### config.mk
export PLATFORM = ihp-sg13g2
export DESIGN_NAME = bram_s2p_tester_flat
export DESIGN_NICKNAME = d
export VERILOG_FILES = /design/src/rtl/bram_s2p_tester_if.sv /design/src/rtl/bram_s2p_tester.sv /design/src/flat_wrapper.sv
export SDC_FILE = /design/constraint.sdc
export NUM_CORES = 1
export LEC_CHECK = 0
export BUFFER_PORTS_ARGS = -buffer_cell sg13g2_buf_4
export CORE_MARGIN = 20
export CORE_UTILIZATION = 49
export DETAILED_ROUTE_END_ITERATION = 8
export GPL_ROUTABILITY_DRIVEN = 1
export PLACE_DENSITY = 0.78
export RECOVER_POWER = 25
export REMOVE_ABC_BUFFERS = 1
export SYNTH_ARGS = -nofsm -noshare
export SYNTH_HDL_FRONTEND = slang
export SYNTH_SLANG_ARGS = --single-unit
### constraint.sdc
create_clock -name clk -period 1.4 [get_ports clk]
set_input_delay 0.07 -clock clk [delete_from_list [all_inputs] [get_ports clk]]
set_output_delay 0.07 -clock clk [all_outputs]
set_load 0.02 [all_outputs]
### src/rtl/bram_s2p_tester_if.sv
// Port bundle between bram_s2p_tester (master) and the bram_s2p wrapper (slave):
// write data/address/enable out, read address out, read data back.
interface bram_s2p_tester_if #(
    parameter int DATA_W = 40,
    parameter int ADDR_W = 9
);
    logic [DATA_W-1:0] din;
    logic [ADDR_W-1:0] waddr;
    logic              wen;
    logic [ADDR_W-1:0] raddr;
    logic [DATA_W-1:0] dout;

    modport master (output din, waddr, wen, raddr, input dout);
    modport slave  (input din, waddr, wen, raddr, output dout);
endinterface

### src/rtl/bram_s2p_tester.sv
// Write/read-back pattern tester for bram_s2p. Optional inverted second pass
// is enabled by defining BRAM_TEST_INV_PASS_EN.
module bram_s2p_tester #(
    parameter int DATA_W   = 40,
    parameter int ADDR_W   = 9,
    parameter int DEPTH    = 512,
    parameter int READ_LAT = 2
) (
    input  logic                  clk,
    input  logic                  reset,
    input  logic                  start_i,
    input  logic [DATA_W-1:0]     seed_i,
    bram_s2p_tester_if.master     bram,
    output logic                  busy_o,
    output logic                  done_o,
    output logic                  pass_o,
    output logic [9:0]            err_count_o,
    output logic [ADDR_W-1:0]     first_err_addr_o
);
    localparam logic [ADDR_W-1:0] LAST = ADDR_W'(DEPTH - 1);

    typedef enum logic [2:0] {IDLE, WRITE, READ, DRAIN, DONE} state_t;

    state_t                         state_q, state_d;
    logic [ADDR_W-1:0]              wa_q, wa_d;
    logic [ADDR_W-1:0]              ra_q, ra_d;
    logic                           ph_q, ph_d;
    logic [DATA_W-1:0]              seed_q, seed_d;
    logic [9:0]                     err_q, err_d;
    logic [ADDR_W-1:0]              ferr_q, ferr_d;
    logic [READ_LAT:1]              vld_pipe_q, vld_pipe_d;
    logic [READ_LAT:1][ADDR_W-1:0]  pa_q, pa_d;
    logic                           pending;
`ifdef BRAM_TEST_INV_PASS_EN
    logic                           inv_q, inv_d;
`else
    localparam logic                inv_q = 1'b0;
`endif

    // Address replicated across the word from the LSB up, top bits get a[3:0].
    function automatic logic [DATA_W-1:0] pattern(input logic [ADDR_W-1:0] a,
                                                  input logic [DATA_W-1:0] s,
                                                  input logic              inv);
        logic [DATA_W-1:0] p;
        for (int i = 0; i < DATA_W; i++) p[i] = a[i % ADDR_W];
        p = s ^ p;
        return inv ? ~p : p;
    endfunction

    always_comb begin
        pending = 1'b0;
        for (int k = 1; k < READ_LAT; k++) pending = pending | vld_pipe_q[k];
    end

    always_comb begin
        state_d = state_q;
        wa_d    = wa_q;
        ra_d    = ra_q;
        ph_d    = ph_q;
        seed_d  = seed_q;
        err_d   = err_q;
        ferr_d  = ferr_q;
`ifdef BRAM_TEST_INV_PASS_EN
        inv_d   = inv_q;
`endif
        bram.wen = 1'b0;

        vld_pipe_d[1] = (state_q == READ);
        pa_d[1]       = ra_q;
        for (int k = 2; k <= READ_LAT; k++) begin
            vld_pipe_d[k] = vld_pipe_q[k-1];
            pa_d[k]       = pa_q[k-1];
        end

        if (vld_pipe_q[READ_LAT] &&
            bram.dout != pattern(pa_q[READ_LAT], seed_q, inv_q)) begin
            if (err_q != 10'd1023) err_d = err_q + 10'd1;
            if (err_q == 10'd0)    ferr_d = pa_q[READ_LAT];
        end

        case (state_q)
            IDLE, DONE: begin
                if (start_i) begin
                    seed_d  = seed_i;
                    err_d   = '0;
                    ferr_d  = '0;
                    wa_d    = '0;
                    ph_d    = 1'b0;
`ifdef BRAM_TEST_INV_PASS_EN
                    inv_d   = 1'b0;
`endif
                    state_d = WRITE;
                end
            end
            WRITE: begin
                // The wrapper registers wen, so each word gets a second, idle cycle.
                bram.wen = ~ph_q;
                ph_d     = ~ph_q;
                if (ph_q) begin
                    if (wa_q == LAST) begin
                        ra_d    = '0;
                        state_d = READ;
                    end else begin
                        wa_d = wa_q + 1'b1;
                    end
                end
            end
            READ: begin
                if (ra_q == LAST) state_d = DRAIN;
                else              ra_d = ra_q + 1'b1;
            end
            DRAIN: begin
                if (!pending) begin
`ifdef BRAM_TEST_INV_PASS_EN
                    if (!inv_q) begin
                        inv_d   = 1'b1;
                        wa_d    = '0;
                        ph_d    = 1'b0;
                        state_d = WRITE;
                    end else begin
                        state_d = DONE;
                    end
`else
                    state_d = DONE;
`endif
                end
            end
            default: state_d = IDLE;
        endcase
    end

    always_ff @(posedge clk) begin
        if (!reset) begin
            state_q    <= IDLE;
            wa_q       <= '0;
            ra_q       <= '0;
            ph_q       <= 1'b0;
            seed_q     <= '0;
            err_q      <= '0;
            ferr_q     <= '0;
            vld_pipe_q <= '0;
            pa_q       <= '0;
`ifdef BRAM_TEST_INV_PASS_EN
            inv_q      <= 1'b0;
`endif
        end else begin
            state_q    <= state_d;
            wa_q       <= wa_d;
            ra_q       <= ra_d;
            ph_q       <= ph_d;
            seed_q     <= seed_d;
            err_q      <= err_d;
            ferr_q     <= ferr_d;
            vld_pipe_q <= vld_pipe_d;
            pa_q       <= pa_d;
`ifdef BRAM_TEST_INV_PASS_EN
            inv_q      <= inv_d;
`endif
        end
    end

    // din/waddr follow the write counter, which freezes outside WRITE.
    assign bram.din         = pattern(wa_q, seed_q, inv_q);
    assign bram.waddr       = wa_q;
    assign bram.raddr       = (state_q == READ) ? ra_q : '0;
    assign busy_o           = (state_q == WRITE) || (state_q == READ) || (state_q == DRAIN);
    assign done_o           = (state_q == DONE);
    assign pass_o           = (state_q == DONE) && (err_q == 10'd0);
    assign err_count_o      = err_q;
    assign first_err_addr_o = ferr_q;
endmodule
### src/flat_wrapper.sv
// flat-port wrapper written by rule: the top's interface ports become plain ports
module bram_s2p_tester_flat 
#(
    parameter int DATA_W   = 40,
    parameter int ADDR_W   = 9,
    parameter int DEPTH    = 512,
    parameter int READ_LAT = 2
)
  (clk, reset, start_i, seed_i, busy_o, done_o, pass_o, err_count_o, first_err_addr_o, bram_din, bram_waddr, bram_wen, bram_raddr, bram_dout);
  bram_s2p_tester_if #(.DATA_W(DATA_W), .ADDR_W(ADDR_W)) bram_i ();
  input  logic clk;
  input  logic reset;
  input  logic start_i;
  input  logic [DATA_W-1:0] seed_i;
  output logic busy_o;
  output logic done_o;
  output logic pass_o;
  output logic [9:0] err_count_o;
  output logic [ADDR_W-1:0] first_err_addr_o;
  output wire logic [$bits(bram_i.din)-1:0] bram_din;
  output wire logic [$bits(bram_i.waddr)-1:0] bram_waddr;
  output wire logic [$bits(bram_i.wen)-1:0] bram_wen;
  output wire logic [$bits(bram_i.raddr)-1:0] bram_raddr;
  input wire logic [$bits(bram_i.dout)-1:0] bram_dout;
  assign bram_din = bram_i.din;
  assign bram_waddr = bram_i.waddr;
  assign bram_wen = bram_i.wen;
  assign bram_raddr = bram_i.raddr;
  assign bram_i.dout = bram_dout;
  bram_s2p_tester #(.DATA_W(DATA_W), .ADDR_W(ADDR_W), .DEPTH(DEPTH), .READ_LAT(READ_LAT)) u_core (.clk(clk), .reset(reset), .start_i(start_i), .seed_i(seed_i), .bram(bram_i), .busy_o(busy_o), .done_o(done_o), .pass_o(pass_o), .err_count_o(err_count_o), .first_err_addr_o(first_err_addr_o));
endmodule
Yosys cells after proc, flatten, opt, wreduce, memory -nomap -nowiden
Cells that the tools add are included.

Register bits: 101. Output and inout port bits: 81. Bits of input ports: 83. Logic and storage cells: 71.

Equality and inequality tests: 15. Reductions and logical operators: 14. Multiplexer cells: 26. Bitwise gates (word level): 3. Add/subtract/negate cells: 3.

Operators with widths (count): two-way mux 9 bit (11); XOR 40 bit (2); two-way mux 10 bit (4); != test 40 bit (1); case mux 9 bit (2 select lines) (2); adder 9 x 1 -> 9 bit, second input constant (2); equality test 9 bit, second input constant (2); two-way mux 3 bit (5); case mux 3 bit (4 select lines) (1); adder 10 x 1 -> 10 bit, second input constant (1); logical NOT 10 bit (1); != test 10 bit, second input constant (1); != test 2 bit, second input constant (5); AND reduction 4 bit (2); equality test 3 x 2 -> 1 bit, second input constant (2); AND reduction 5 bit (1); != test 2 x 1 -> 1 bit, second input constant (2); AND reduction 2 bit (2); nonzero test 2 bit (2); equality test 3 x 1 -> 1 bit, second input constant (1); equality test 3 bit, second input constant (1); logical NOT 3 bit (1); logical AND 1 bit (2); logical OR 1 bit (2); other kinds (4) (5).

Longest topological paths before layout
Gate-level depths: netlist (run 1).

Depth after elaboration: 6. Mapped depth: 10.

Worst setup path before layout (run 1)
No wires, ideal clock.

Path type: reg2reg. From: register u_core.pa_q[9] (netlist bit). To: register u_core.ferr_q[6] (netlist: u_core.first_err_addr_o[6]). Path slack: -0.029 ns. Setup time: 0.118 ns. Period minus slack after synthesis: 1.429 ns. Arrival: 1.311 ns. Required time: 1.282 ns. Buffers on the path: 3. Stages on the path, launching flop included: 11. Cell sequence: dfrbpq_1 -> buf_8 -> xor2_1 -> xnor2_1 -> nand4_1 -> or4_1 -> or4_1 -> buf_4 -> and3_2 -> buf_8 -> mux2_1.

Longest elaborated chain between the ends: 6.

Ends and longest elaborated chain: start, declared (line bram_s2p_tester.sv:32) `logic [READ_LAT:1][ADDR_W-1:0] pa_q, pa_d;`; start signal, assigned (line bram_s2p_tester.sv:155) `pa_q <= pa_d;`; XOR 40 bit * (line bram_s2p_tester.sv:46) `p = s ^ p;`; != test 40 bit * (line bram_s2p_tester.sv:76) `bram.dout != pattern(pa_q[READ_LAT], seed_q, inv_q)) begin`; logical AND 1 bit * (line bram_s2p_tester.sv:75) `if (vld_pipe_q[READ_LAT] &&`; two-way mux 9 bit * (line bram_s2p_tester.sv:75); two-way mux 9 bit (line bram_s2p_tester.sv:83) `if (start_i) begin`; two-way mux 9 bit * (line bram_s2p_tester.sv:81) `case (state_q)`; end signal, assigned (line bram_s2p_tester.sv:153) `ferr_q <= ferr_d;`; end, declared (line bram_s2p_tester.sv:30) `logic [ADDR_W-1:0] ferr_q, ferr_d;`.

Every way passes the cells marked *; elsewhere a longest branch is shown, timed or not. A chain may end at the register's enable or synchronous reset.

Final worst setup path (run 1)
From: register u_core.pa_q[9] (netlist bit). To: register u_core.ferr_q[1] (netlist: u_core.first_err_addr_o[1]).

Same word-level chain as after synthesis.

==> impl_metrics.yaml, run 1 <==
timing:
  final-setup-viol-count: 19
  setup_slack_ps: -218
  skew_ps: 5.95
  relSlewSlack_pct: 89.6
  max_freq_ghz: 0.618
  tns_ps: -3420
  rsz0062_at_grt: "true"
  worst_pin_slew_ps: 260
  finalCriticalPeriod_ps: 1620
  hold_violations: 0
  drv_slew: 0
  fanout_violations: 1
  fin_crit_sh_pct: 116
critical_path:
  worstReg2RegStart: "u_core.pa_q[9]"
  crit_start: "u_core.pa_q[9]"
  crit_end: "u_core.first_err_addr_o[1]"
  critPathMaxStageDelay_ps: 260
  reg2reg_depth: 9
  arrival_ps: 1800
  crit_path_cell_trace: "xor2_1, xnor2_1, nand4_1, or4_1, or4_1, buf_1, and3_2, buf_4, mux2_1"
  rrSetupSlack_ps: -220
  r2r_end: "u_core.first_err_addr_o[1]"
  crit_type: "reg2reg"
  critPathSlowestCell: "or4_1"
  cp_max_fo: 3
  worst_setup_path_start_kind: "flip-flop"
  crit_top_cell: "or4_1"
  critPathRequiredTime_ps: 1580
  cp-end-kind: "flip-flop"
yosys:
  yosysSeqAreaShare_pct: 47.7
  synth-main-ff-cell: "dfrbpq_1"
  synthTopCellsByArea: "dfrbpq_1, xor2_1, nand3_1, a21oi_1, and2_1"
  netlist_instances: 631
  synth_seq_cells: 101
  syn-cell-area_um2: 10400
  postSynthAreaPerCell_um2: 16.4
  ys_top_cells_by_count: "dfrbpq_1, xor2_1, nand3_1, a21oi_1, and2_1"
  yosysTopAreaCell: "dfrbpq_1"
  yosysUniqueCellTypes: 31
  synth_top_area_share_pct: 47.7
  synth-warning-count: 1
  yosysMostFrequentCell: "dfrbpq_1"
power_and_ir_drop:
  irDropWorstVdd_mv: 13.4
  p_int_w: 0.00618
  switching_power_w: 0.00134
  power_frac_seq_pct: 53.7
  pwr-share-clk_pct: 34.6
  p_leak_nw: 441
  p_per_area_nw_per_um2: 489
  pwr-share-comb_pct: 11.7
  switching_share_pct: 17.8
layout:
  multi_input_area_um2: 4880
  layout.nets: 1114
  syn2layout_area_growth_pct: 48.1
  post-route-util_pct: 75.8
  seq_area_um2: 4950
  drive_above_1_share_pct: 17.7
  fillCellCount: 834
  antenna_cells: 0
  design_area_um2: 15400
placement:
  port_buffers: 163
  dp_slack_ps: -324
  place.gp.congestion: 0.515
  place_area_um2: 13900
  hpwl_um: 21200
global_route:
  grt.total_usage_pct: 10.5
  grt_max_degree: 17
  grt_pass1_wl_um: 40400
  grt_antenna_before_repair: 0
  grt.overflow.total: 0
  grt_pass1_vias: 5673
clocking:
  clkLatencyLatePin_ps: 300
  cts_num_sinks: 101
  cts_tree: "built"
  htreeDepth: 4
  numCtsBuffers: 17
  cts.path.max_buffers: 2
  clkSlewWorstSetupHoldPaths_ps: 30
  cts_root_buf: "buf_8"
routing:
  wirelength_um: 26500
  avgViaCountPerCell: 5.34
  antenna_left: 0
  wl_per_cell_um: 25.5
  drtIter0Drc: 290
  firstDrtPassIters: 4
  vias: 5558
  drc: 0
min_path:
  whs_path_depth: 1
  hold_class: "reg2reg"
  hold_start: "u_core.pa_d[10]"
floorplanning:
  die_x_um: 186
  start_util_pct: 51.2
  num_io_pins: 164
  taps: 0
  rows: 37
  fp.coreArea_um2: 20300
  dieArea_um2: 34400
  die_height_um: 186
job:
  cap_viol_max_count: 0
status:
  violations: "max-fanout violations, negative setup slack"
  outcome: "finished, violations left"
-- per-layer routing --
metal   up-vias  global-route usage, %  wire length (um)
Metal1     2908                      -                 -
Metal2     2492                   28.3             14600
Metal3      156                   15.0             10800
Metal4        2                  0.158              1100
Metal5        -                      0                 8
-- timing repair --
| item | 4_1_cts | 5_1_grt |
|---|---|---|
| resized for setup | 9 | 7 |
| setup endpoints to repair | 22 | 32 |
| hold buffers | 42 | 0 |
| setup buffers | 4 | 2 |
| hold endpoints to repair | 44 | 0 |
| pin swaps | 7 | 9 |
-- worst min path at each step --
stage | endpoint | slack (ps)
floorplan | u_core.pa_q[11] | 160
global placement | u_core.seed_q[8] | 240
detailed placement | u_core.pa_q[10] | 250
CTS | u_core.pa_q[10] | 260
global route | u_core.pa_q[12] | 270
finish | u_core.pa_q[10] | 250
-- registers in the layout, indices dropped and copies added, names as in the netlist --
signal	count
u_core.pa_d	9
u_core.err_count_o	10
u_core.bram.waddr	9
u_core.vld_pipe_q	2
u_core.state_q	3
u_core.ph_q	1
u_core.pa_q	9
u_core.first_err_addr_o	9
u_core.seed_q	40
u_core.ra_q	9
-- cell type report --
cell class / instances / share of cell area (%)
Clock inverter: 11 / 0.390
Tie cell: 101 / 4.77
Clock buffer: 17 / 4.87
Timing Repair Buffer: 332 / 25.5
Sequential cell: 101 / 32.2
Inverter: 15 / 0.531
Multi-Input combinational cell: 463 / 31.7
-- power groups by stage --
stage	Sequential, W	Combinational, W	Clock (W)
floorplan	0.00408	0.000344	0
global placement	0.00407	0.000758	0
detailed placement	0.00407	0.000779	0
CTS	0.00404	0.000863	0.00263
global route	0.00404	0.000953	0.00274
finish	0.00404	0.000877	0.00260
-- critical path, delay by kind of cell, from the launching register on --
family        cells  cell delay, ps
flops             1             190
mux               1             130
buf+inv           2             160
simple gates      4             790
xor+xnor          2             220
-- cells in the final DEF, fill, tap and decap left out, types with 3 or more instances in the layout --
cell type / count
dfrbpq_1: 98
nand2b_1: 4
inv_1: 26
o21ai_1: 20
nand3_1: 60
xor2_1: 79
nor3_1: 12
nor2_1: 27
a221oi_1: 8
and3_1: 10
dfrbpq_2: 3
nand2_1: 49
buf_1: 134
buf_2: 6
buf_16: 16
nor2b_1: 4
buf_8: 4
a22oi_1: 5
a21oi_1: 57
or2_1: 12
tiehi: 101
buf_4: 147
mux2_1: 10
dlygate4sd3_1: 42
nor4_1: 3
nor2_2: 3
and2_1: 55
nand3b_1: 4
xnor2_1: 19
nand4_1: 10
and4_1: 4
-- per-stage QoR --
step | total power [W] | cells | hold slack [ps]
after floorplan | 0.00443 | 680 | 157
after global routing | 0.00773 | 1040 | 266
after CTS | 0.00753 | 1038 | 255
after detailed placement | 0.00485 | 964 | 248
final | 0.00752 | 1040 | 255
after global placement | 0.00483 | 964 | 243
-- cells by family (layout without fill, tap and decap cells) --
group           count (synthesis)  in the layout  share of synthesized area, %
compound gates                 91             91                          8.51
other cells                     1            101                        0.0699
xor+xnor                       98             98                          13.7
mux                            10             10                          1.75
simple gates                  264            264                          22.9
flops                         101            101                          47.7
buf+inv                        66            375                          5.40
Power figures use the tool's default switching activity.
==> run 2, diff against run 1 <==
--- a/config.mk
+++ b/config.mk
@@ -6,8 +6,8 @@
 export NUM_CORES = 1
 export LEC_CHECK = 0
-export BUFFER_PORTS_ARGS = -buffer_cell sg13g2_buf_4
 export CORE_MARGIN = 20
-export CORE_UTILIZATION = 49
+export CORE_UTILIZATION = 57
 export DETAILED_ROUTE_END_ITERATION = 8
+export DONT_BUFFER_PORTS = 1
 export GPL_ROUTABILITY_DRIVEN = 1
 export PLACE_DENSITY = 0.78
==> constraint.sdc (replaced) <==
create_clock -name clk -period 1.4 [get_ports clk]
set_input_delay 0.14 -clock clk [delete_from_list [all_inputs] [get_ports clk]]
set_output_delay 0.14 -clock clk [all_outputs]
set_load 0.02 [all_outputs]
==> impl_metrics.yaml, run 2 (synthesis results as in run 1) <==
status:
  outcome: "finished, violations left"
  violations: "max-fanout violations, negative setup slack"
power_and_ir_drop:
  p_int_w: 0.00516
  p_per_area_nw_per_um2: 479
  pwr-share-clk_pct: 25.7
  p_leak_nw: 348
  irDropWorstVdd_mv: 6.28
  switching_power_w: 0.00116
  pwr-share-comb_pct: 10.5
  power_frac_seq_pct: 63.7
  switching_share_pct: 18.4
floorplanning:
  fp.coreArea_um2: 17300
  num_io_pins: 164
  dieArea_um2: 30600
  rows: 34
  taps: 0
  die_x_um: 175
  die_height_um: 175
  start_util_pct: 60.1
critical_path:
  critPathTopFamily: "simple AND/OR/NAND/NOR gates"
  worstReg2RegStart: "u_core.pa_q[17]"
  critPathRequiredTime_ps: 1590
  r2r_end: "u_core.err_count_o[3]"
  critPathSlowestCell: "or4_1"
  crit_top_cell: "or4_1"
  cp_max_fo: 5
  crit_type: "reg2reg"
  rrSetupSlack_ps: -200
  worst_setup_path_start_kind: "flip-flop"
  cp-end-kind: "flip-flop"
  crit_path_cell_trace: "xor2_1, xnor2_1, nand4_1, or4_1, or4_1, buf_4, and2_2, a221oi_1"
  reg2reg_depth: 8
  critPathMaxStageDelay_ps: 250
  crit_buf_inv: 1
  arrival_ps: 1790
routing:
  drc: 0
  antenna_left: 0
  vias: 5308
  drtIter0Drc: 356
  firstDrtPassIters: 4
  avgViaCountPerCell: 5.85
  wirelength_um: 25200
  wl_per_cell_um: 27.8
min_path:
  hold_start: "reset"
  whs_path_depth: 2
  hold_class: "in2reg"
  hold_end: "u_core.seed_q[26]"
clocking:
  cts_root_buf: "buf_4"
  clkSlewWorstSetupHoldPaths_ps: 40
  cts.path.max_buffers: 2
  numCtsBuffers: 17
  clkLatencyLatePin_ps: 330
  cts_tree: "built"
  cts_num_sinks: 101
  htreeDepth: 4
timing:
  finalCriticalPeriod_ps: 1600
  final-setup-viol-count: 19
  relSlewSlack_pct: 86.0
  drv_slew: 0
  max_freq_ghz: 0.624
  fin_crit_sh_pct: 114
  worst_pin_slew_ps: 350
  fanout_violations: 1
  rsz0062_at_grt: "true"
  setup_slack_ps: -202
  hold_violations: 0
  skew_ps: 4.20
global_route:
  grt.overflow.total: 0
  grt.total_usage_pct: 10.6
  grt_pass1_vias: 5102
  grt_max_degree: 33
  grt_antenna_before_repair: 0
  grt_pass1_wl_um: 36800
layout:
  drive_above_1_share_pct: 6.28
  regMostFlops: "u_core.seed_q"
  layout.nets: 981
  syn2layout_area_growth_pct: 27.1
  final_cell_mix: "buf_1, tiehi, dfrbpq_1"
  final_common_cell: "buf_1"
  largest_reg_flops: 40
  post-route-util_pct: 76.4
  design_area_um2: 13200
  antenna_cells: 0
placement:
  place_area_um2: 11500
  port_buffers: 0
  place.gp.congestion: 0.583
  hpwl_um: 18200
job:
  cap_viol_max_count: 0
-- run 2: how the worst max path moves through the flow --
stage,startpoint,endpoint,slack (ps),cells after the start
2_1_floorplan,u_core.state_q[0],u_core.err_count_o[0],-1460,5
3_3_place_gp,u_core.pa_q[16],u_core.err_count_o[5],-190,9
3_5_place_dp,u_core.pa_q[16],u_core.err_count_o[3],-220,9
4_1_cts,u_core.pa_q[9],u_core.err_count_o[3],-170,8
5_1_grt,u_core.pa_q[17],u_core.err_count_o[3],-270,8
6_report,u_core.pa_q[17],u_core.err_count_o[3],-200,8
-- run 2: layout make-up --
class,instances,area (um^2)
inverters,15,83.5
tie cells,101,733
multi-input cells,463,4900
flip-flops and latches,101,4950
clock buffers,17,392
fillers,711,4080
repair buffers,199,2070
clock inverters,11,59.9
-- run 2: per-layer routing --
layer / GRT usage (%) / routed length [um]
Metal5: 0 / 14
Metal4: 0.132 / 1110
Metal3: 15.5 / 10400
Metal2: 28.4 / 13700
-- run 2: timing repair --
action / CTS / global route
cloned: 0 / 0
hold endpoints to repair: 60 / 0
gates resized for setup: 12 / 27
setup buffers: 14 / 12
hold buffers: 50 / 0
pin swaps: 4 / 16
setup endpoints to repair: 28 / 54
-- run 2: through the flow --
| step | TNS, ps | hold WS, ps | cells | worst slack, ps | total power (W) |
|---|---|---|---|---|---|
| finish | -2980 | 42.1 | 907 | -202 | 0.00632 |
| global route | -4600 | 46.5 | 907 | -268 | 0.00651 |
| CTS | -2720 | 27.1 | 889 | -171 | 0.00629 |
| detailed placement | -3210 | 249 | 797 | -217 | 0.00458 |
| global placement | -3320 | 247 | 797 | -191 | 0.00457 |
| floorplan | -76550 | 227 | 680 | -1460 | 0.00443 |
-- run 2: power by group through the flow --
stage,clock network (W),logic [W],registers (W)
after floorplan,0,0.000344,0.00408
after global placement,0,0.000499,0.00407
after detailed placement,0,0.000510,0.00407
after CTS,0.00165,0.000617,0.00403
after global routing,0.00176,0.000722,0.00403
final,0.00163,0.000666,0.00403
